Note: the PDK is modified. The flow below ran on IHP SG13G2 with a modified .lib file, in which the cells' delays, pin capacitances and power were randomly rescaled. The results are therefore not those of the original IHP SG13G2. The other PDK files (.lef, .gds, wire RC) are unchanged.

--- config.mk ---
export PLATFORM = ihp-sg13g2
export DESIGN_NAME = vga_text_render
export DESIGN_NICKNAME = d
export VERILOG_FILES = /design/src/rtl/vga_pkg.sv /design/src/rtl/vga_delay_line.sv /design/src/rtl/vga_text_render.sv
export SDC_FILE = /design/constraint.sdc
export NUM_CORES = 1
export LEC_CHECK = 0
export ABC_AREA = 1
export BUFFER_PORTS_ARGS = -buffer_cell sg13g2_buf_2
export CORE_ASPECT_RATIO = 0.5
export CORE_UTILIZATION = 42
export CTS_CLUSTER_DIAMETER = 60
export DETAILED_ROUTE_END_ITERATION = 8
export GPL_ROUTABILITY_DRIVEN = 1
export LIB_FILES = /design/modified/sg13g2_stdcell_typ_1p20V_25C.lib
export PLACE_DENSITY = 0.66
export SLEW_MARGIN = 0
export SYNTH_ARGS = -nofsm -noshare
export SYNTH_HDL_FRONTEND = slang
export SYNTH_SLANG_ARGS = --single-unit
--- constraint.sdc ---
create_clock -name pxclk -period 3.9 [get_ports pxclk]
set_input_delay 0.195 -clock pxclk [delete_from_list [all_inputs] [get_ports pxclk]]
set_output_delay 0.195 -clock pxclk [all_outputs]
set_load 0.005 [all_outputs]
--- src/rtl/vga_pkg.sv ---
// rtl/vga_pkg.sv - shared constants and types for the text-mode renderer
package vga_pkg;

    localparam int CHAR_LSB  = 0;
    localparam int FG_LSB    = 8;
    localparam int BG_LSB    = 12;
    localparam int BLINK_BIT = 15;
    localparam int LATENCY   = 5;

    typedef struct packed {
        logic [3:0] r;
        logic [3:0] g;
        logic [3:0] b;
    } rgb_t;

    // CGA colours, 4 bits per channel
    localparam logic [11:0] PALETTE [16] = '{
        12'h000, 12'h00A, 12'h0A0, 12'h0AA,
        12'hA00, 12'hA0A, 12'hA50, 12'hAAA,
        12'h555, 12'h55F, 12'h5F5, 12'h5FF,
        12'hF55, 12'hF5F, 12'hFF5, 12'hFFF
    };

endpackage

--- src/rtl/vga_delay_line.sv ---
// rtl/vga_delay_line.sv - synchronously cleared fixed-depth shift register
module vga_delay_line #(
    parameter int WIDTH = 1,
    parameter int DEPTH = 1
) (
    input  logic             pxclk,
    input  logic             rst,
    input  logic [WIDTH-1:0] din,
    output logic [WIDTH-1:0] dout
);

    logic [WIDTH-1:0] taps [DEPTH];

    always_ff @(posedge pxclk) begin
        if (rst) begin
            for (int i = 0; i < DEPTH; i++) taps[i] <= '0;
        end else begin
            taps[0] <= din;
            for (int i = 1; i < DEPTH; i++) taps[i] <= taps[i-1];
        end
    end

    assign dout = taps[DEPTH-1];

endmodule

--- src/rtl/vga_text_render.sv ---
// rtl/vga_text_render.sv - 80x30 text renderer: text RAM -> font ROM -> palette RGB
module vga_text_render
    import vga_pkg::*;
#(
    parameter int PIXEL_WIDTH  = 640,
    parameter int PIXEL_HEIGHT = 480,
    parameter int CHAR_W       = 8,
    parameter int CHAR_H       = 16,
    parameter int BLINK_FRAMES = 32,
    localparam int COLS  = PIXEL_WIDTH / CHAR_W,
    localparam int ROWS  = PIXEL_HEIGHT / CHAR_H,
    localparam int XW    = $clog2(PIXEL_WIDTH),
    localparam int YW    = $clog2(PIXEL_HEIGHT),
    localparam int TA_W  = $clog2(COLS * ROWS),
    localparam int GW    = $clog2(CHAR_H),
    localparam int COL_W = $clog2(COLS),
    localparam int ROW_W = $clog2(ROWS)
) (
    input  logic             pxclk,
    input  logic             rst,
    input  logic             hsync_in,
    input  logic             vsync_in,
    input  logic [XW-1:0]    xaddr,
    input  logic [YW-1:0]    yaddr,
    input  logic             addr_valid,
    output logic [TA_W-1:0]  text_addr,
    input  logic [15:0]      text_data,
    output logic [8+GW-1:0]  font_addr,
    input  logic [7:0]       font_data,
    input  logic             cursor_en,
    input  logic [COL_W-1:0] cursor_col,
    input  logic [ROW_W-1:0] cursor_row,
    output logic             hsync,
    output logic             vsync,
    output logic [3:0]       red,
    output logic [3:0]       green,
    output logic [3:0]       blue
);

    localparam int CW     = $clog2(CHAR_W);
    localparam int FC_W   = $clog2(BLINK_FRAMES) + 1;
    localparam int SIDE_W = 2 + GW + CW;

    logic [COL_W-1:0]  cell_col;
    logic [ROW_W-1:0]  cell_row;
    logic              hit;
    logic [TA_W-1:0]   addr_next;
    logic [SIDE_W-1:0] side_in, side2, side4;
    logic [7:0]        attr3, attr4;
    logic [1:0]        sync_out;
    logic [FC_W-1:0]   frame_cnt;
    logic              vsync_prev;
    logic              phase;
    rgb_t              rgb_q, rgb_next;

    assign cell_col  = COL_W'(xaddr >> CW);
    assign cell_row  = ROW_W'(yaddr >> GW);
    assign hit       = cursor_en && (cell_col == cursor_col) && (cell_row == cursor_row);
    assign addr_next = TA_W'(cell_row) * TA_W'(COLS) + TA_W'(cell_col);
    assign side_in   = {addr_valid, hit, yaddr[GW-1:0], xaddr[CW-1:0]};

    always_ff @(posedge pxclk) begin
        if (rst) text_addr <= '0;
        else     text_addr <= addr_next;
    end

    // Sideband reaches font-address stage two edges after sampling, pixel stage four edges after
    vga_delay_line #(.WIDTH(SIDE_W), .DEPTH(2)) u_side_a (
        .pxclk(pxclk), .rst(rst), .din(side_in), .dout(side2)
    );

    vga_delay_line #(.WIDTH(SIDE_W), .DEPTH(2)) u_side_b (
        .pxclk(pxclk), .rst(rst), .din(side2), .dout(side4)
    );

    always_ff @(posedge pxclk) begin
        if (rst) begin
            font_addr <= '0;
            attr3     <= '0;
        end else begin
            font_addr <= {text_data[CHAR_LSB +: 8], side2[CW +: GW]};
            attr3     <= {text_data[BLINK_BIT], text_data[BG_LSB +: 3], text_data[FG_LSB +: 4]};
        end
    end

    vga_delay_line #(.WIDTH(8), .DEPTH(1)) u_attr (
        .pxclk(pxclk), .rst(rst), .din(attr3), .dout(attr4)
    );

    vga_delay_line #(.WIDTH(2), .DEPTH(LATENCY)) u_sync (
        .pxclk(pxclk), .rst(rst), .din({hsync_in, vsync_in}), .dout(sync_out)
    );

    always_ff @(posedge pxclk) begin
        if (rst) begin
            frame_cnt  <= '0;
            vsync_prev <= 1'b0;
        end else begin
            vsync_prev <= vsync_in;
            if (vsync_in && !vsync_prev) frame_cnt <= frame_cnt + 1'b1;
        end
    end

    assign phase = frame_cnt[FC_W-1];

    // Cursor underline takes priority over blink suppression
    always_comb begin
        logic [11:0] fg_c, bg_c;
        logic        pix, cursor_on;
        rgb_next  = '0;
        fg_c      = PALETTE[attr4[3:0]];
        bg_c      = PALETTE[{1'b0, attr4[6:4]}];
        pix       = font_data[CW'(CHAR_W - 1) - side4[CW-1:0]];
        cursor_on = side4[CW+GW] && (side4[CW +: GW] >= GW'(CHAR_H - 2)) && !phase;
        if (side4[CW+GW+1]) begin
            if (cursor_on)               rgb_next = fg_c;
            else if (attr4[7] && phase)  rgb_next = bg_c;
            else if (pix)                rgb_next = fg_c;
            else                         rgb_next = bg_c;
        end
    end

    always_ff @(posedge pxclk) begin
        if (rst) rgb_q <= '0;
        else     rgb_q <= rgb_next;
    end

    assign hsync = sync_out[1];
    assign vsync = sync_out[0];
    assign red   = rgb_q.r;
    assign green = rgb_q.g;
    assign blue  = rgb_q.b;

endmodule

--- ihp-sg13g2_excerpts/config.mk ---
# From ihp-sg13g2/config.mk (excerpt)
# The design's config.mk overrides what is set with ?=.
export DONT_USE_CELLS += \
sg13g2_lgcp_1 \
sg13g2_sighold \
sg13g2_slgcp_1 \
sg13g2_dfrbp_2
export IO_PLACER_V ?= Metal2
export IO_PLACER_H ?= Metal3
export MIN_ROUTING_LAYER    ?= Metal2
export MAX_ROUTING_LAYER    ?= Metal5
--- ihp-sg13g2_excerpts/tech.lef ---
# From ihp-sg13g2/lef/sg13g2_tech.lef (excerpt)
LAYER Metal1
  TYPE ROUTING ;
  DIRECTION HORIZONTAL ;
  PITCH 0.42 ;
  WIDTH 0.16 ;
END Metal1
LAYER Metal2
  TYPE ROUTING ;
  DIRECTION VERTICAL ;
  PITCH 0.48 ;
  WIDTH 0.20 ;
END Metal2
LAYER Metal3
  TYPE ROUTING ;
  DIRECTION HORIZONTAL ;
  PITCH 0.42 ;
  WIDTH 0.20 ;
END Metal3
LAYER Metal4
  TYPE ROUTING ;
  DIRECTION VERTICAL ;
  PITCH 0.48 ;
  WIDTH 0.20 ;
END Metal4
LAYER Metal5
  TYPE ROUTING ;
  DIRECTION HORIZONTAL ;
  PITCH 0.42 ;
  WIDTH 0.20 ;
END Metal5
# From ihp-sg13g2/lef/sg13g2_stdcell.lef (excerpt)
SITE CoreSite
  CLASS CORE ;
  SIZE 0.48 BY 3.78 ;
END CoreSite
--- ihp-sg13g2_excerpts/setRC.tcl ---
# From ihp-sg13g2/setRC.tcl (excerpt)
# kohm/um and pF/um, for estimates until the routed wires are extracted.
set_layer_rc -layer Metal2 -resistance 2.53519E-03 -capacitance 1.69121E-04
set_layer_rc -layer Metal3 -resistance 1.54329E-03 -capacitance 1.82832E-04
set_layer_rc -layer Metal4 -resistance 6.31424E-04 -capacitance 1.66454E-04
set_layer_rc -layer Metal5 -resistance 6.84051E-04 -capacitance 8.57431E-05
set_wire_rc -signal -resistance 2.07259E-03 -capacitance 1.73072E-04
set_wire_rc -clock -resistance 2.48603E-03 -capacitance 1.44812E-04
--- ihp-sg13g2_excerpts/modified/cells.lib ---
/* modified .lib: these are not the original PDK's values */
/* An excerpt, not the whole library; the values are the modified ones that the flow read. Cells:
   for some kinds of gate, the type with the most instances after synthesis of run 1. It also covers
   part of the worst setup path after layout of run 1. Delay tables are given for some arcs of that
   path, cut to the rows and columns near its slews and loads. Where several tables fit an arc's
   edges, the slowest sets its delay; tables that set no delay on this path are left out. Further
   tables are examples, with their first few index points only. Everything else is left out. */
/* /design/modified/sg13g2_stdcell_typ_1p20V_25C.lib (modified) */
library (sg13g2_stdcell_typ_1p20V_25C) {
  delay_model : table_lookup;
  capacitive_load_unit (1,pf);
  leakage_power_unit : "1pW";
  time_unit : "1ns";
  voltage_unit : "1V";
  nom_voltage : 1.2;
  power_lut_template (POWER_7x7ds1) {
    variable_1 : input_transition_time;
    variable_2 : total_output_net_capacitance;
  }
  lu_table_template (TIMING_DELAY_7x7ds1) {
    variable_1 : input_net_transition;
    variable_2 : total_output_net_capacitance;
  }
  power_lut_template (passive_POWER_7x1ds1) {
    variable_1 : input_transition_time;
  }
  cell (sg13g2_a21oi_1) {
    area : 9.072;
    cell_leakage_power : 57.2385;
    pin (Y) {
      direction : "output";
      function : "!((A1*A2)+B1)";
      timing () {
        related_pin : "A1";
        timing_sense : negative_unate;
        timing_type : combinational;
        cell_rise (TIMING_DELAY_7x7ds1) {
          index_1 ("0.0186, 0.0966, 0.174");
          index_2 ("0.001, 0.0234");
          values ( \
            "0.0722417, 0.275203", \
            "0.111878, 0.325189", \
            "0.133574, 0.367216" \
          );
        }
      }
    }
    pin (A1) {
      direction : "input";
      capacitance : 0.00274267;
    }
    pin (A2) {
      direction : "input";
      capacitance : 0.00277504;
    }
    pin (B1) {
      direction : "input";
      capacitance : 0.00261924;
    }
  }
  cell (sg13g2_buf_1) {
    area : 7.2576;
    cell_leakage_power : 58.468;
    pin (X) {
      direction : "output";
      function : "A";
      timing () {
        related_pin : "A";
        timing_sense : positive_unate;
        timing_type : combinational;
        cell_rise (TIMING_DELAY_7x7ds1) {
          index_1 ("0.0186, 0.0966, 0.174");
          index_2 ("0.001, 0.0234");
          values ( \
            "0.05318, 0.123387", \
            "0.0887825, 0.159674", \
            "0.111053, 0.182734" \
          );
        }
      }
    }
    pin (A) {
      direction : "input";
      capacitance : 0.00258026;
    }
  }
  cell (sg13g2_dfrbpq_1) {
    area : 48.9888;
    cell_leakage_power : 301.204;
    pin (Q) {
      direction : "output";
      function : "IQ";
      timing () {
        related_pin : "CLK";
        timing_sense : non_unate;
        timing_type : rising_edge;
        cell_fall (TIMING_DELAY_7x7ds1) {
          index_1 ("0.0186, 0.0966");
          index_2 ("0.001, 0.0234");
          values ( \
            "0.240685, 0.326224", \
            "0.299355, 0.385091" \
          );
        }
      }
    }
    pin (CLK) {
      direction : "input";
      capacitance : 0.00274198;
      internal_power () {
        rise_power (passive_POWER_7x1ds1) {
          index_1 ("0.0186, 0.0966, 0.174");
          values ( \
            "0.0114887, 0.0110869, 0.0111144" \
          );
        }
      }
    }
    pin (D) {
      direction : "input";
      capacitance : 0.00140542;
    }
    pin (RESET_B) {
      direction : "input";
      capacitance : 0.00503579;
    }
    ff (IQ,IQN) {
      clear : "RESET_B'";
      clocked_on : "CLK";
      next_state : "D";
    }
  }
  cell (sg13g2_inv_1) {
    area : 5.4432;
    cell_leakage_power : 66.1534;
    pin (Y) {
      direction : "output";
      function : "!(A)";
      timing () {
        related_pin : "A";
        timing_sense : negative_unate;
        timing_type : combinational;
        cell_rise (TIMING_DELAY_7x7ds1) {
          index_1 ("0.0186, 0.0966");
          index_2 ("0.001, 0.0234, 0.039");
          values ( \
            "0.0302301, 0.124798, 0.188361", \
            "0.0585551, 0.187247, 0.253343" \
          );
        }
      }
    }
    pin (A) {
      direction : "input";
      capacitance : 0.00266673;
    }
  }
  cell (sg13g2_mux2_1) {
    area : 18.144;
    cell_leakage_power : 120.706;
    pin (X) {
      direction : "output";
      function : "(!S*A0)+(S*A1)";
      timing () {
        related_pin : "A0";
        timing_sense : positive_unate;
        timing_type : combinational;
        cell_rise (TIMING_DELAY_7x7ds1) {
          index_1 ("0.0186, 0.0966");
          index_2 ("0.001, 0.0234");
          values ( \
            "0.068431, 0.1296", \
            "0.0991918, 0.160649" \
          );
        }
      }
    }
    pin (A0) {
      direction : "input";
      capacitance : 0.00294738;
    }
    pin (A1) {
      direction : "input";
      capacitance : 0.00305769;
    }
    pin (S) {
      direction : "input";
      capacitance : 0.00535333;
    }
  }
  cell (sg13g2_nand2_1) {
    area : 7.2576;
    cell_leakage_power : 56.8719;
    pin (Y) {
      direction : "output";
      function : "!(A*B)";
    }
    pin (A) {
      direction : "input";
      capacitance : 0.00291479;
    }
    pin (B) {
      direction : "input";
      capacitance : 0.0030079;
    }
  }
  cell (sg13g2_nand2_2) {
    area : 10.8864;
    pin (Y) {
      direction : "output";
      function : "!(A*B)";
      timing () {
        related_pin : "A";
        timing_sense : negative_unate;
        timing_type : combinational;
        cell_fall (TIMING_DELAY_7x7ds1) {
          index_1 ("0.0966, 0.174, 0.3294");
          index_2 ("0.001, 0.0468");
          values ( \
            "0.0671566, 0.234441", \
            "0.083434, 0.284063", \
            "0.105343, 0.362135" \
          );
        }
      }
    }
    pin (A) {
      direction : "input";
      capacitance : 0.00564754;
    }
    pin (B) {
      direction : "input";
      capacitance : 0.00577026;
    }
  }
  cell (sg13g2_nor2_2) {
    area : 10.8864;
    pin (Y) {
      direction : "output";
      function : "!(A+B)";
      timing () {
        related_pin : "A";
        timing_sense : negative_unate;
        timing_type : combinational;
        cell_rise (TIMING_DELAY_7x7ds1) {
          index_1 ("0.0186, 0.0966");
          index_2 ("0.001, 0.0234, 0.039");
          values ( \
            "0.0626374, 0.168863, 0.24098", \
            "0.0997377, 0.217668, 0.291051" \
          );
        }
      }
    }
    pin (A) {
      direction : "input";
      capacitance : 0.00777645;
    }
    pin (B) {
      direction : "input";
      capacitance : 0.00750979;
    }
  }
  cell (sg13g2_nor2b_1) {
    area : 9.072;
    cell_leakage_power : 69.0367;
    pin (Y) {
      direction : "output";
      function : "!(A+!B_N)";
      internal_power () {
        related_pin : "B_N";
        rise_power (POWER_7x7ds1) {
          index_1 ("0.0186, 0.0966");
          index_2 ("0.001, 0.0234");
          values ( \
            "0.00488974, 0.00507718", \
            "0.00477809, 0.00501801" \
          );
        }
      }
    }
    pin (A) {
      direction : "input";
      capacitance : 0.00391746;
    }
    pin (B_N) {
      direction : "input";
      capacitance : 0.00303635;
    }
  }
  cell (sg13g2_o21ai_1) {
    area : 9.072;
    cell_leakage_power : 79.7832;
    pin (Y) {
      direction : "output";
      function : "!((A1+A2)*B1)";
      timing () {
        related_pin : "A1";
        timing_sense : negative_unate;
        timing_type : combinational;
        cell_rise (TIMING_DELAY_7x7ds1) {
          index_1 ("0.0186, 0.0966, 0.174");
          index_2 ("0.001, 0.0234");
          values ( \
            "0.0594889, 0.199028", \
            "0.08486, 0.227868", \
            "0.101357, 0.252551" \
          );
        }
      }
      internal_power () {
        related_pin : "B1";
        rise_power (POWER_7x7ds1) {
          index_1 ("0.0186, 0.0966, 0.174");
          index_2 ("0.001, 0.0234");
          values ( \
            "0.00331419, 0.00431921", \
            "0.00301405, 0.00385732", \
            "0.00330422, 0.00357423" \
          );
        }
      }
    }
    pin (A1) {
      direction : "input";
      capacitance : 0.00421444;
    }
    pin (A2) {
      direction : "input";
      capacitance : 0.00417575;
    }
    pin (B1) {
      direction : "input";
      capacitance : 0.00401204;
    }
  }
  cell (sg13g2_or2_1) {
    area : 9.072;
    cell_leakage_power : 57.4475;
    pin (X) {
      direction : "output";
      function : "(A+B)";
      timing () {
        related_pin : "A";
        timing_sense : positive_unate;
        timing_type : combinational;
        cell_rise (TIMING_DELAY_7x7ds1) {
          index_1 ("0.0186, 0.0966");
          index_2 ("0.001, 0.0234");
          values ( \
            "0.0496027, 0.10766", \
            "0.0823068, 0.140825" \
          );
        }
      }
    }
    pin (A) {
      direction : "input";
      capacitance : 0.00261688;
    }
    pin (B) {
      direction : "input";
      capacitance : 0.00243495;
    }
  }
  cell (sg13g2_tiehi) {
    area : 7.2576;
    cell_leakage_power : 56.9048;
    pin (L_HI) {
      direction : "output";
      function : "1";
    }
  }
  cell (sg13g2_xnor2_1) {
    area : 14.5152;
    cell_leakage_power : 132.442;
    pin (Y) {
      direction : "output";
      function : "!(A^B)";
    }
    pin (A) {
      direction : "input";
      capacitance : 0.00579044;
    }
    pin (B) {
      direction : "input";
      capacitance : 0.00524096;
    }
  }
  cell (sg13g2_xor2_1) {
    area : 14.5152;
    pin (X) {
      direction : "output";
      function : "(A^B)";
      timing () {
        related_pin : "B";
        timing_sense : positive_unate;
        timing_type : combinational;
        when : "!A";
        cell_rise (TIMING_DELAY_7x7ds1) {
          index_1 ("0.0966, 0.174");
          index_2 ("0.001, 0.0234");
          values ( \
            "0.121041, 0.269993", \
            "0.145314, 0.294353" \
          );
        }
      }
    }
    pin (A) {
      direction : "input";
      capacitance : 0.00591763;
    }
    pin (B) {
      direction : "input";
      capacitance : 0.00528968;
    }
  }
}
Results with the modified .lib:
Use of the excerpt's cells after synthesis of run 1
{"cell": "dfrbpq_1", "n": 92, "area_um2": 4507.0}
{"cell": "nor2b_1", "n": 76, "area_um2": 689.5}
{"cell": "inv_1", "n": 37, "area_um2": 201.4}
{"cell": "nand2_1", "n": 35, "area_um2": 254.0}
{"cell": "o21ai_1", "n": 31, "area_um2": 281.2}
{"cell": "buf_1", "n": 19, "area_um2": 137.9}
{"cell": "a21oi_1", "n": 7, "area_um2": 63.5}
{"cell": "xnor2_1", "n": 4, "area_um2": 58.1}
{"cell": "xor2_1", "n": 4, "area_um2": 58.1}
{"cell": "nand2_2", "n": 3, "area_um2": 32.7}
{"cell": "nor2_2", "n": 3, "area_um2": 32.7}
{"cell": "mux2_1", "n": 1, "area_um2": 18.1}
{"cell": "or2_1", "n": 1, "area_um2": 9.1}
{"cell": "tiehi", "n": 1, "area_um2": 7.3}
{"cell": "other types (11)", "n": 45, "area_um2": 419.1}
{"cell": "all cells", "n": 359, "area_um2": 6769.5}

Cell delays on the worst setup path of the routed design of run 1
Extracted parasitics: loads include the wires, and delays are computed at the effective capacitance, not at the whole load.
{"block": "layout_launch", "path_kind": "register -> register", "launch_clk_at_ns": 0.3282}
{"cell": "dfrbpq_1", "arc": "CLK to Q", "edge_in_out": "rise to fall", "wire_delay_in_ns": 0.0000, "in_slew_ns": 0.0314, "load_pF": 0.0132, "cell_delay_ns": 0.2967, "out_arrival_ns": 0.6248}
{"cell": "nor2_2", "arc": "A to Y", "edge_in_out": "fall to rise", "wire_delay_in_ns": 0.0001, "in_slew_ns": 0.0758, "load_pF": 0.0113, "cell_delay_ns": 0.1428, "out_arrival_ns": 0.7677}
{"cell": "nand2_2", "arc": "A to Y", "edge_in_out": "rise to fall", "wire_delay_in_ns": 0.0000, "in_slew_ns": 0.1055, "load_pF": 0.0157, "cell_delay_ns": 0.1238, "out_arrival_ns": 0.8916}
{"cell": "nor2_2", "arc": "B to Y", "edge_in_out": "fall to rise", "wire_delay_in_ns": 0.0001, "in_slew_ns": 0.0958, "load_pF": 0.0108, "cell_delay_ns": 0.1383, "out_arrival_ns": 1.0300}
{"cell": "nand3_1", "arc": "A to Y", "edge_in_out": "rise to fall", "wire_delay_in_ns": 0.0000, "in_slew_ns": 0.1136, "load_pF": 0.0202, "cell_delay_ns": 0.2805, "out_arrival_ns": 1.3105}
{"cell": "nor2_2", "arc": "B to Y", "edge_in_out": "fall to rise", "wire_delay_in_ns": 0.0002, "in_slew_ns": 0.2664, "load_pF": 0.0060, "cell_delay_ns": 0.1540, "out_arrival_ns": 1.4647}
{"cell": "xor2_1", "arc": "B to X", "edge_in_out": "rise to rise", "wire_delay_in_ns": 0.0000, "in_slew_ns": 0.1272, "load_pF": 0.0035, "cell_delay_ns": 0.1472, "out_arrival_ns": 1.6120}
{"cell": "nand2_1", "arc": "A to Y", "edge_in_out": "rise to fall", "wire_delay_in_ns": 0.0000, "in_slew_ns": 0.0774, "load_pF": 0.0030, "cell_delay_ns": 0.0782, "out_arrival_ns": 1.6903}
{"cell": "inv_1", "arc": "A to Y", "edge_in_out": "fall to rise", "wire_delay_in_ns": 0.0000, "in_slew_ns": 0.0681, "load_pF": 0.0018, "cell_delay_ns": 0.0524, "out_arrival_ns": 1.7427}
{"block": "layout_capture", "arrival_ns": 1.7427, "t_required_ns": 4.0458, "path_slack_ns": 2.3031}

Results with the modified .lib:
==> impl_metrics.json, run 1 <==
{
  "yosys_register_bits": 92,
  "area_growth_pct": 33.6,
  "cap_violations": 0,
  "first_global_vias": 2653,
  "grt_pass1_wl_um": 16000,
  "worstPathRequired_ns": 4.05,
  "ys.flop_type": "dfrbpq_1",
  "core_um2": 15600,
  "cts_tree": "done",
  "ys_top_cells_by_count": "dfrbpq_1 (92), nor2b_1 (76), inv_1 (37), nand2_1 (35), o21ai_1 (31)",
  "yosysTopAreaCell": "dfrbpq_1",
  "antenna_found_initial": 0,
  "violations": "max-fanout violations",
  "slowest_stage": "dfrbpq_1",
  "num_vias": 2498,
  "reg2regPathDepth": 8,
  "critical_path_peak_fanout": 4,
  "reg2reg_slack_ns": 2.30,
  "fp.dieArea_um2": 26800,
  "grt_remaining_overflow": 0,
  "r2r_start": "u_sync.taps[0][0]",
  "die_x_um": 215,
  "setup_viol_count_final": 0,
  "synth.area.top_cells": "dfrbpq_1 (67%), nor2b_1 (10%), o21ai_1 (4.2%)",
  "drv_fanout": 1,
  "route.detailed.drc": 0,
  "worst-path-buf-inv": 1,
  "cts_buffers": 17,
  "whs_endpoint": "font_addr[11]",
  "hold_depth": 2,
  "tap-cell-count": 0,
  "worstSetupEndpointType": "flop",
  "outcome": "finished with violations",
  "grt_max_degree": 17,
  "clk_pin_slew_ns": 0.03,
  "hold_viol": 0,
  "rows": 23,
  "path_delay_family": "simple AND/OR/NAND/NOR gates",
  "root_buffer": "buf_8",
  "vdd_ir_drop_max_uv": 2810,
  "grt_setup_unrepaired": "no",
  "tightest_slew_ns": 0.391,
  "ant_nets": 0,
  "htreeDepth": 4,
  "cts_buffer_depth": 2,
  "r2r_end": "frame_cnt[5]",
  "dpl.hpwl_um": 7870,
  "netlist.area_leader.share_pct": 66.6,
  "hold_buffers": 0,
  "fin_hold_ws_ns": 0.0696,
  "multi_input_area_um2": 1880,
  "crit_type": "flop to flop",
  "hp-class": "input port to flop",
  "track_usage_pct": 5.28,
  "synth_cell_types": 25,
  "wl_um": 9920,
  "synth.cell_area_um2": 6770,
  "skew_ns": 0.0103,
  "fin_crit_ns": 1.60,
  "cp-startpoint": "u_sync.taps[0][0]",
  "cts_setup_buffers": 0,
  "leakagePower_nw": 410,
  "fillers": 820,
  "yosysMostFrequentCell": "dfrbpq_1",
  "cts.sinks": 92,
  "routabilityCongestion": 0.535,
  "slew-limit-headroom_pct": 84.4,
  "arrival_ns": 1.74,
  "initial_core_util_pct": 43.5,
  "dieHeight_um": 125,
  "numPortBuffers": 98,
  "antenna_cells": 0,
  "crit_path_frequent_cell": "nor2_2",
  "critPathMaxStageDelay_ns": 0.30,
  "max_freq_ghz": 0.626,
  "vias_per_cell": 4.44,
  "drive_gt1_share_pct": 22.6,
  "seq_area_um2": 4510,
  "powerDensity_nw_per_um2": 274,
  "dr.pass1.iters": 4,
  "path_cells": "nor2_2, nand2_2, nor2_2, nand3_1, nor2_2, xor2_1, nand2_1, inv_1",
  "post_drt_wl_per_cell_um": 17.6,
  "cp-start-kind": "flop",
  "drt_iter0_drc": 68,
  "clock_latency_ns": 0.34,
  "ys_warn_count": 2,
  "ios": 99,
  "nets": 621,
  "syn-instance-count": 359,
  "post_cts_resized": 0,
  "seq_area_frac_synth_pct": 66.6,
  "hp-start": "text_data[7]",
  "drv_slew": 0,
  "avgSynthCellArea_um2": 18.9,
  "finalCritPeriodShare_pct": 40.9,
  "tns_ns": 0
}
-- cell usage in the layout, fill, tap and decap left out --
master    Yosys  layout
inv_4         1       1
xnor2_1       4       4
nor2_1       12      12
inv_1        37      37
or2_1         1       1
nand3_1      15      15
dfrbpq_1     92      92
nand2_1      35      35
nand2b_1      6       6
inv_2         1       1
xor2_1        4       4
buf_1        19      13
nand2_2       3       3
buf_2         0     102
buf_8         0       1
nor4_1        1       1
a21oi_1       7       7
nand4_1       3       3
nand3b_1      1       1
nor3_1        1       1
tiehi         1      92
mux2_1        1       1
buf_16        0      16
nor2b_1      76      76
nor2_2        3       3
o21ai_1      31      31
a221oi_1      3       3
-- state kept, by name (all words and copies together), names as in the netlist --
register / count
u_side_a.taps: 18
u_side_b.taps: 13
font_addr: 12
text_addr: 12
u_sync.taps: 10
attr3: 8
u_attr.taps: 8
frame_cnt: 6
green: 2
red: 2
blue: 1
-- report_power, final --
part / internal (W) / total (W) / switching (W)
Clock: 0.000694 / 0.000977 / 0.000283
Sequential: 0.00137 / 0.00138 / 0.00000695
Combinational: 0.0000645 / 0.000125 / 0.0000608
Total: 0.00213 / 0.00248 / 0.000351
-- layer usage --
layer	up-vias	track usage, %	routed length (um)
Metal1	1505	-	-
Metal2	984	13.4	5850
Metal3	9	8.25	4030
Metal4	0	0	28
Metal5	-	0	0
-- worst max path at each step --
stage                                to  slack [ns]  depth (start not counted)
after floorplan            frame_cnt[5]        2.44                          8
after global placement     frame_cnt[5]        2.36                         10
after detailed placement  text_addr[10]        2.29                          7
after CTS                  frame_cnt[5]        2.28                          8
after global routing       frame_cnt[5]        2.10                          8
final                      frame_cnt[5]        2.30                          8
-- per-stage QoR --
stage          util [%]  cell area, um^2  std cells  worst slack, ns  total power [W]
2_1_floorplan         -             7430        450             2.44          0.00146
5_1_grt            58.1             9050        562             2.10          0.00256
3_5_place_dp       53.1             8260        541             2.29          0.00151
6_report           58.1             9050        562             2.30          0.00248
4_1_cts            58.1             9050        562             2.28          0.00250
3_3_place_gp       53.1             8260        541             2.36          0.00151
-- cell type report --
type                            instances  share of cell area, %
Sequential cell                        92                   49.8
Clock buffer                           21                   8.68
Tie cell                               92                   7.38
Inverter                               39                   2.43
Multi-Input combinational cell        207                   20.8
Timing Repair Buffer                  111                   10.9
-- cells by family after synthesis --
logic type      after synthesis  share of synthesized area, %
other cells                   1                         0.107
compound gates               41                          5.74
mux                           1                         0.268
simple gates                157                          20.1
flops                        92                          66.6
buf+inv                      59                          5.49
xor+xnor                      8                          1.72
(Power assumes the default switching activity.)
==> run 2: changes to the inputs <==
ABC_AREA = 0   (was 1)
PLACE_DENSITY = 0.68   (was 0.66)
clock period = 1.3 ns   (was 3.9 ns; I/O delays follow)
Results with the modified .lib:
==> impl_metrics.json, run 2 <==
{
  "drv_fanout": 1,
  "clk_pin_slew_ns": 0.03,
  "initial_core_util_pct": 44.0,
  "leakagePower_nw": 375,
  "wl_metal4_um": 65,
  "critical_path_peak_fanout": 5,
  "hp-class": "input port to flop",
  "first_global_vias": 2846,
  "worstSetupEndpointType": "flop",
  "grt_setup_unrepaired": "yes",
  "seq_area_frac_synth_pct": 64.9,
  "grt_pass1_wl_um": 18100,
  "cts.sinks": 92,
  "yosys.area_share.simple_pct": 19.7,
  "antenna_found_initial": 0,
  "post_drt_wl_per_cell_um": 18.4,
  "largestRegisters": "u_side_a.taps (18), u_side_b.taps (13)",
  "outcome": "finished with violations",
  "layout_common_cells": "buf_2 (105), tiehi (92), dfrbpq_1 (91)",
  "total_power_w": 0.00770,
  "cts_buffer_depth": 2,
  "syn-instance-count": 337,
  "dr.pass1.iters": 4,
  "tightest_slew_ns": 0.279,
  "synth_comb_area_leader": "simple AND/OR/NAND/NOR gates",
  "cts_setup_buffers": 0,
  "dpl.hpwl_um": 8340,
  "skew_ns": 0.00364,
  "ys.flop_type": "dfrbpq_1",
  "largest-register": "u_side_a.taps",
  "rows": 23,
  "area_growth_pct": 43.3,
  "cts_buffers": 17,
  "max_freq_ghz": 0.729,
  "vias_per_cell": 4.42,
  "drt_iter0_drc": 132,
  "fin_hold_ws_ns": 0.0196,
  "synthMuxAreaShare_pct": 2.12,
  "yosysTopAreaCell": "dfrbpq_1",
  "dieHeight_um": 126,
  "ant_nets": 0,
  "die_x_um": 217,
  "violations": "max-fanout violations, negative setup slack",
  "yosys_register_bits": 92,
  "slew-limit-headroom_pct": 88.9,
  "avgSynthCellArea_um2": 20.6,
  "routabilityCongestion": 0.511,
  "crit_type": "flop to flop",
  "synth.cell_area_um2": 6940,
  "route.detailed.drc": 0,
  "critPathMaxStageDelay_ns": 0.31,
  "tap-cell-count": 0,
  "routed-wl-metal3_um": 4160,
  "setup_slack_ns": -0.0719,
  "ys_top_cells_by_count": "dfrbpq_1 (92), nor2b_1 (78), buf_1 (23), nor2_1 (22), xnor2_1 (15)",
  "setup_viol_count_final": 5,
  "cts_tree": "done",
  "numPortBuffers": 98,
  "drv_slew": 0,
  "synth_compound_area_share_pct": 4.15,
  "synth_cell_types": 34,
  "track_usage_pct": 5.83,
  "root_buffer": "buf_8",
  "core_um2": 15800,
  "synthXorXnorAreaFrac_pct": 5.44,
  "largest_reg_flops": 18,
  "cap_violations": 0,
  "arrival_ns": 1.53,
  "cp-start-kind": "flop",
  "drive_gt1_share_pct": 22.0,
  "yosysMostFrequentCell": "dfrbpq_1",
  "slowest_stage": "dfrbpq_2",
  "synth.area.top_cells": "dfrbpq_1 (65%), nor2b_1 (10%), xnor2_1 (3.1%)",
  "grt_max_degree": 17,
  "worstPathRequired_ns": 1.46,
  "antenna_cells": 0,
  "finalCritPeriodShare_pct": 106,
  "path_cells": "nand2b_1, and4_1, a221oi_1, a21oi_2, buf_2, mux2_1",
  "netlist.area_leader.share_pct": 64.9,
  "ios": 99,
  "clock_latency_ns": 0.34,
  "grt_remaining_overflow": 0,
  "htreeDepth": 4,
  "num_vias": 2672,
  "wl_um": 11100,
  "nets": 653,
  "ys_warn_count": 2,
  "wl_metal2_um": 6900,
  "hold_viol": 0,
  "final_common_cell": "buf_2",
  "fp.dieArea_um2": 27300,
  "powerDensity_nw_per_um2": 774,
  "fin_crit_ns": 1.37,
  "vdd_ir_drop_max_uv": 11600
}
==> run 2: cell count changes after synthesis, sizes merged, moves of 5 or more <==
cell,change
and2,+6
buf,+6
inv,-33
mux2,+5
nand2,-25
nand3,-12
nor2,+7
o21ai,-19
xnor2,+11
xor2,+7
==> run 2: path summary, 6_finish.rpt <==
check | to | start | cells after the start | slack [ns]
max reg2reg | blue[1] | u_side_b.taps[0][10] | 6 | -0.07
min | text_addr[2] | xaddr[5] | 3 | 0.02
min reg2reg | u_side_b.taps[0][8] | u_side_a.taps[0][17] | 1 | 0.42
max | blue[1] | u_side_b.taps[0][10] | 6 | -0.07
==> run 2: metal layers <==
layer / global-route usage, % / vias up / share of wire [%]
Metal5: 0 / - / 0
Metal4: 0 / 0 / 0.58
Metal3: 8.15 / 16 / 37
Metal2: 16.3 / 1072 / 62
Metal1: - / 1584 / -
==> run 2: cell type report <==
type | count | area, um^2
clock buffer | 32 | 865
fill | 774 | 5830
sequential | 92 | 4510
timing repair buffer | 171 | 1690
multi-input combinational | 212 | 2190
tie | 92 | 668
inverter | 6 | 32.7
==> run 2: worst max-delay path, delay by kind of cell (launching register included) <==
family	cells	cell delay [ns]
AND/OR/NAND/NOR	2	0.34
AO/OA/AOI/OAI	2	0.25
buffers and inverters	1	0.15
flip-flops	1	0.31
multiplexers	1	0.15
==> run 2: stage by stage <==
step | setup TNS (ns) | worst slack (ns) | area [um^2] | cells | utilization (%)
floorplan | -0.178 | -0.0626 | 7600 | 428 | -
global placement | -0.268 | -0.0575 | 8600 | 544 | 54.5
detailed placement | -0.318 | -0.0696 | 8600 | 544 | 54.5
CTS | -0.352 | -0.0858 | 9950 | 605 | 63.1
global route | -0.705 | -0.143 | 9950 | 605 | 63.1
finish | -0.304 | -0.0719 | 9950 | 605 | 63.1
==> run 2: cells by family after synthesis <==
kind of cell,after synthesis
AO/OA/AOI/OAI,28
multiplexers,7
other,1
flip-flops,92
XOR/XNOR,26
buffers and inverters,32
AND/OR/NAND/NOR,151
==> run 2: what timing repair did <==
item / in CTS / in global routing
setup endpoints to repair: 6 / 7
gates resized for setup: 1 / 1
endpoints found under the hold margin: 29 / 0
hold buffers: 29 / 0
pin swaps: 1 / 5
==> run 2: where the power goes <==
group | total (W) | internal, W | switching [W]
combinational | 0.000503 | 0.000301 | 0.000202
sequential | 0.00413 | 0.00411 | 0.0000208
clock | 0.00308 | 0.00219 | 0.000889
==> run 3: changes to the inputs <==
PLACE_DENSITY = 0.67   (was 0.68)
SETUP_SLACK_MARGIN = 0.15   (was unset)
SKIP_CTS_REPAIR_TIMING = 1   (was unset)
SYNTH_HIERARCHICAL = 1   (was unset)
Results with the modified .lib:
==> impl_metrics.json, run 3 <==
{
  "wl_metal4_um": 57,
  "die_x_um": 226,
  "finalNonFillerCells": 635,
  "dp_cells": 579,
  "tightest_slew_ns": 0.396,
  "fin_util_pct": 61.4,
  "cts_tree": "done",
  "finalCritPeriodShare_pct": 110,
  "arrival_ns": 1.57,
  "antenna_cells": 0,
  "syn-instance-count": 374,
  "layout_common_cells": "buf_2 (107), tiehi (96), dfrbpq_1 (94)",
  "dpl.hpwl_um": 9010,
  "fin_crit_ns": 1.43,
  "grt_setup_unrepaired": "yes",
  "numPortBuffers": 98,
  "vdd_ir_drop_max_uv": 4120,
  "rows": 24,
  "crit_type": "flop to flop",
  "first_global_vias": 2827,
  "drive_gt1_share_pct": 28.5,
  "wl_metal2_um": 7720,
  "core_um2": 17300,
  "crit_path_frequent_cell": "o21ai_1",
  "cts_buffers": 17,
  "route.detailed.drc": 0,
  "num_vias": 2863,
  "critPathMaxStageDelay_ns": 0.33,
  "cts_buffer_depth": 2,
  "path_cells": "mux4_1, mux2_1, o21ai_1, buf_1, buf_4, nand3_1, o21ai_1",
  "ant_nets": 0,
  "largestRegisters": "u_side_a/taps (18), u_side_b/taps (16)",
  "largest-register": "u_side_a/taps",
  "cts.sinks": 96,
  "worstSetupEndpointType": "flop",
  "drv_fanout": 1,
  "cap_violations": 0,
  "hp-class": "input port to flop",
  "tap-cell-count": 0,
  "powerDensity_nw_per_um2": 732,
  "worst-path-buf-inv": 2,
  "post_drt_wl_per_cell_um": 19.2,
  "dr.pass1.iters": 4,
  "clk_pin_slew_ns": 0.03,
  "vias_per_cell": 4.51,
  "violations": "max-fanout violations, negative setup slack",
  "root_buffer": "buf_8",
  "grt_pass1_wl_um": 17900,
  "fp.dieArea_um2": 29600,
  "outcome": "finished with violations",
  "nets": 698,
  "skew_ns": 0.00972,
  "track_usage_pct": 5.29,
  "setup_slack_ns": -0.126,
  "top_layer_used": "Metal4",
  "dieHeight_um": 131,
  "drt_iter0_drc": 77,
  "path_delay_family": "flip-flops",
  "routed-wl-metal3_um": 4450,
  "routabilityCongestion": 0.524,
  "worstPathRequired_ns": 1.44,
  "largest_reg_flops": 18,
  "setup_viol_count_final": 7,
  "fillers": 852,
  "area_growth_pct": 38.3,
  "synth.cell_area_um2": 7680,
  "final_common_cell": "buf_2",
  "leakagePower_nw": 430,
  "wl_um": 12200,
  "clock_latency_ns": 0.34,
  "avgSynthCellArea_um2": 20.5,
  "htreeDepth": 4,
  "ys_warn_count": 8,
  "initial_core_util_pct": 44.4,
  "cp-start-kind": "flop",
  "antenna_found_initial": 0,
  "ios": 99,
  "drv_slew": 0,
  "slew-limit-headroom_pct": 84.2,
  "hold_viol": 0,
  "slowest_stage": "dfrbpq_2",
  "grt_remaining_overflow": 0,
  "max_freq_ghz": 0.701,
  "grt_max_degree": 17,
  "critical_path_peak_fanout": 5
}
[run 3: layout make-up]
cell class	count	area [um^2]	area share (%)
inverters	6	32.7	0.307
repair buffers	198	2010	18.9
tie cells	96	697	6.56
flip-flops and latches	96	4710	44.3
multi-input cells	222	2430	22.8
clock buffers	17	749	7.06
[run 3: power by group]
group | internal (W) | switching, W
clock network | 0.00202 | 0.000868
logic | 0.000347 | 0.000236
registers | 0.00428 | 0.0000206
[run 3: final timing paths]
kind              cells past startpoint                   to  slack, ns                 start
setup / recovery                      7              blue[1]      -0.13   u_side_b/taps[0][9]
hold / removal                        3         text_addr[2]       0.03              xaddr[5]
setup reg to reg                      7              blue[1]      -0.13   u_side_b/taps[0][9]
hold reg to reg                       1  u_side_b/taps[0][1]       0.42  u_side_a/taps[0][10]
[run 3: stage by stage]
stage | TNS (ns) | area, um^2 | total power [W] | setup slack (ns) | hold slack, ns
after floorplan | -0.0898 | 8430 | 0.00469 | -0.0479 | 0.150
after global placement | -0.889 | 9130 | 0.00482 | -0.187 | 0.287
after detailed placement | -1.38 | 9130 | 0.00482 | -0.228 | 0.288
after CTS | -0.695 | 9880 | 0.00774 | -0.165 | -0.0872
after global routing | -1.38 | 10600 | 0.00802 | -0.222 | 0.0227
final | -0.716 | 10600 | 0.00777 | -0.126 | 0.0305
[run 3: worst reg2reg max path: stages (launching register included)]
cell and delay (ns):
dfrbpq_2 0.33, mux4_1 0.22, mux2_1 0.11, o21ai_1 0.12, buf_1 0.12, buf_4 0.12, nand3_1 0.14, o21ai_1 0.06
[run 3: metal layers]
metal	vias to the layer above	global-route usage, %
Metal1	1684	-
Metal4	0	0
Metal5	-	0
Metal2	1164	14.0
Metal3	15	7.86
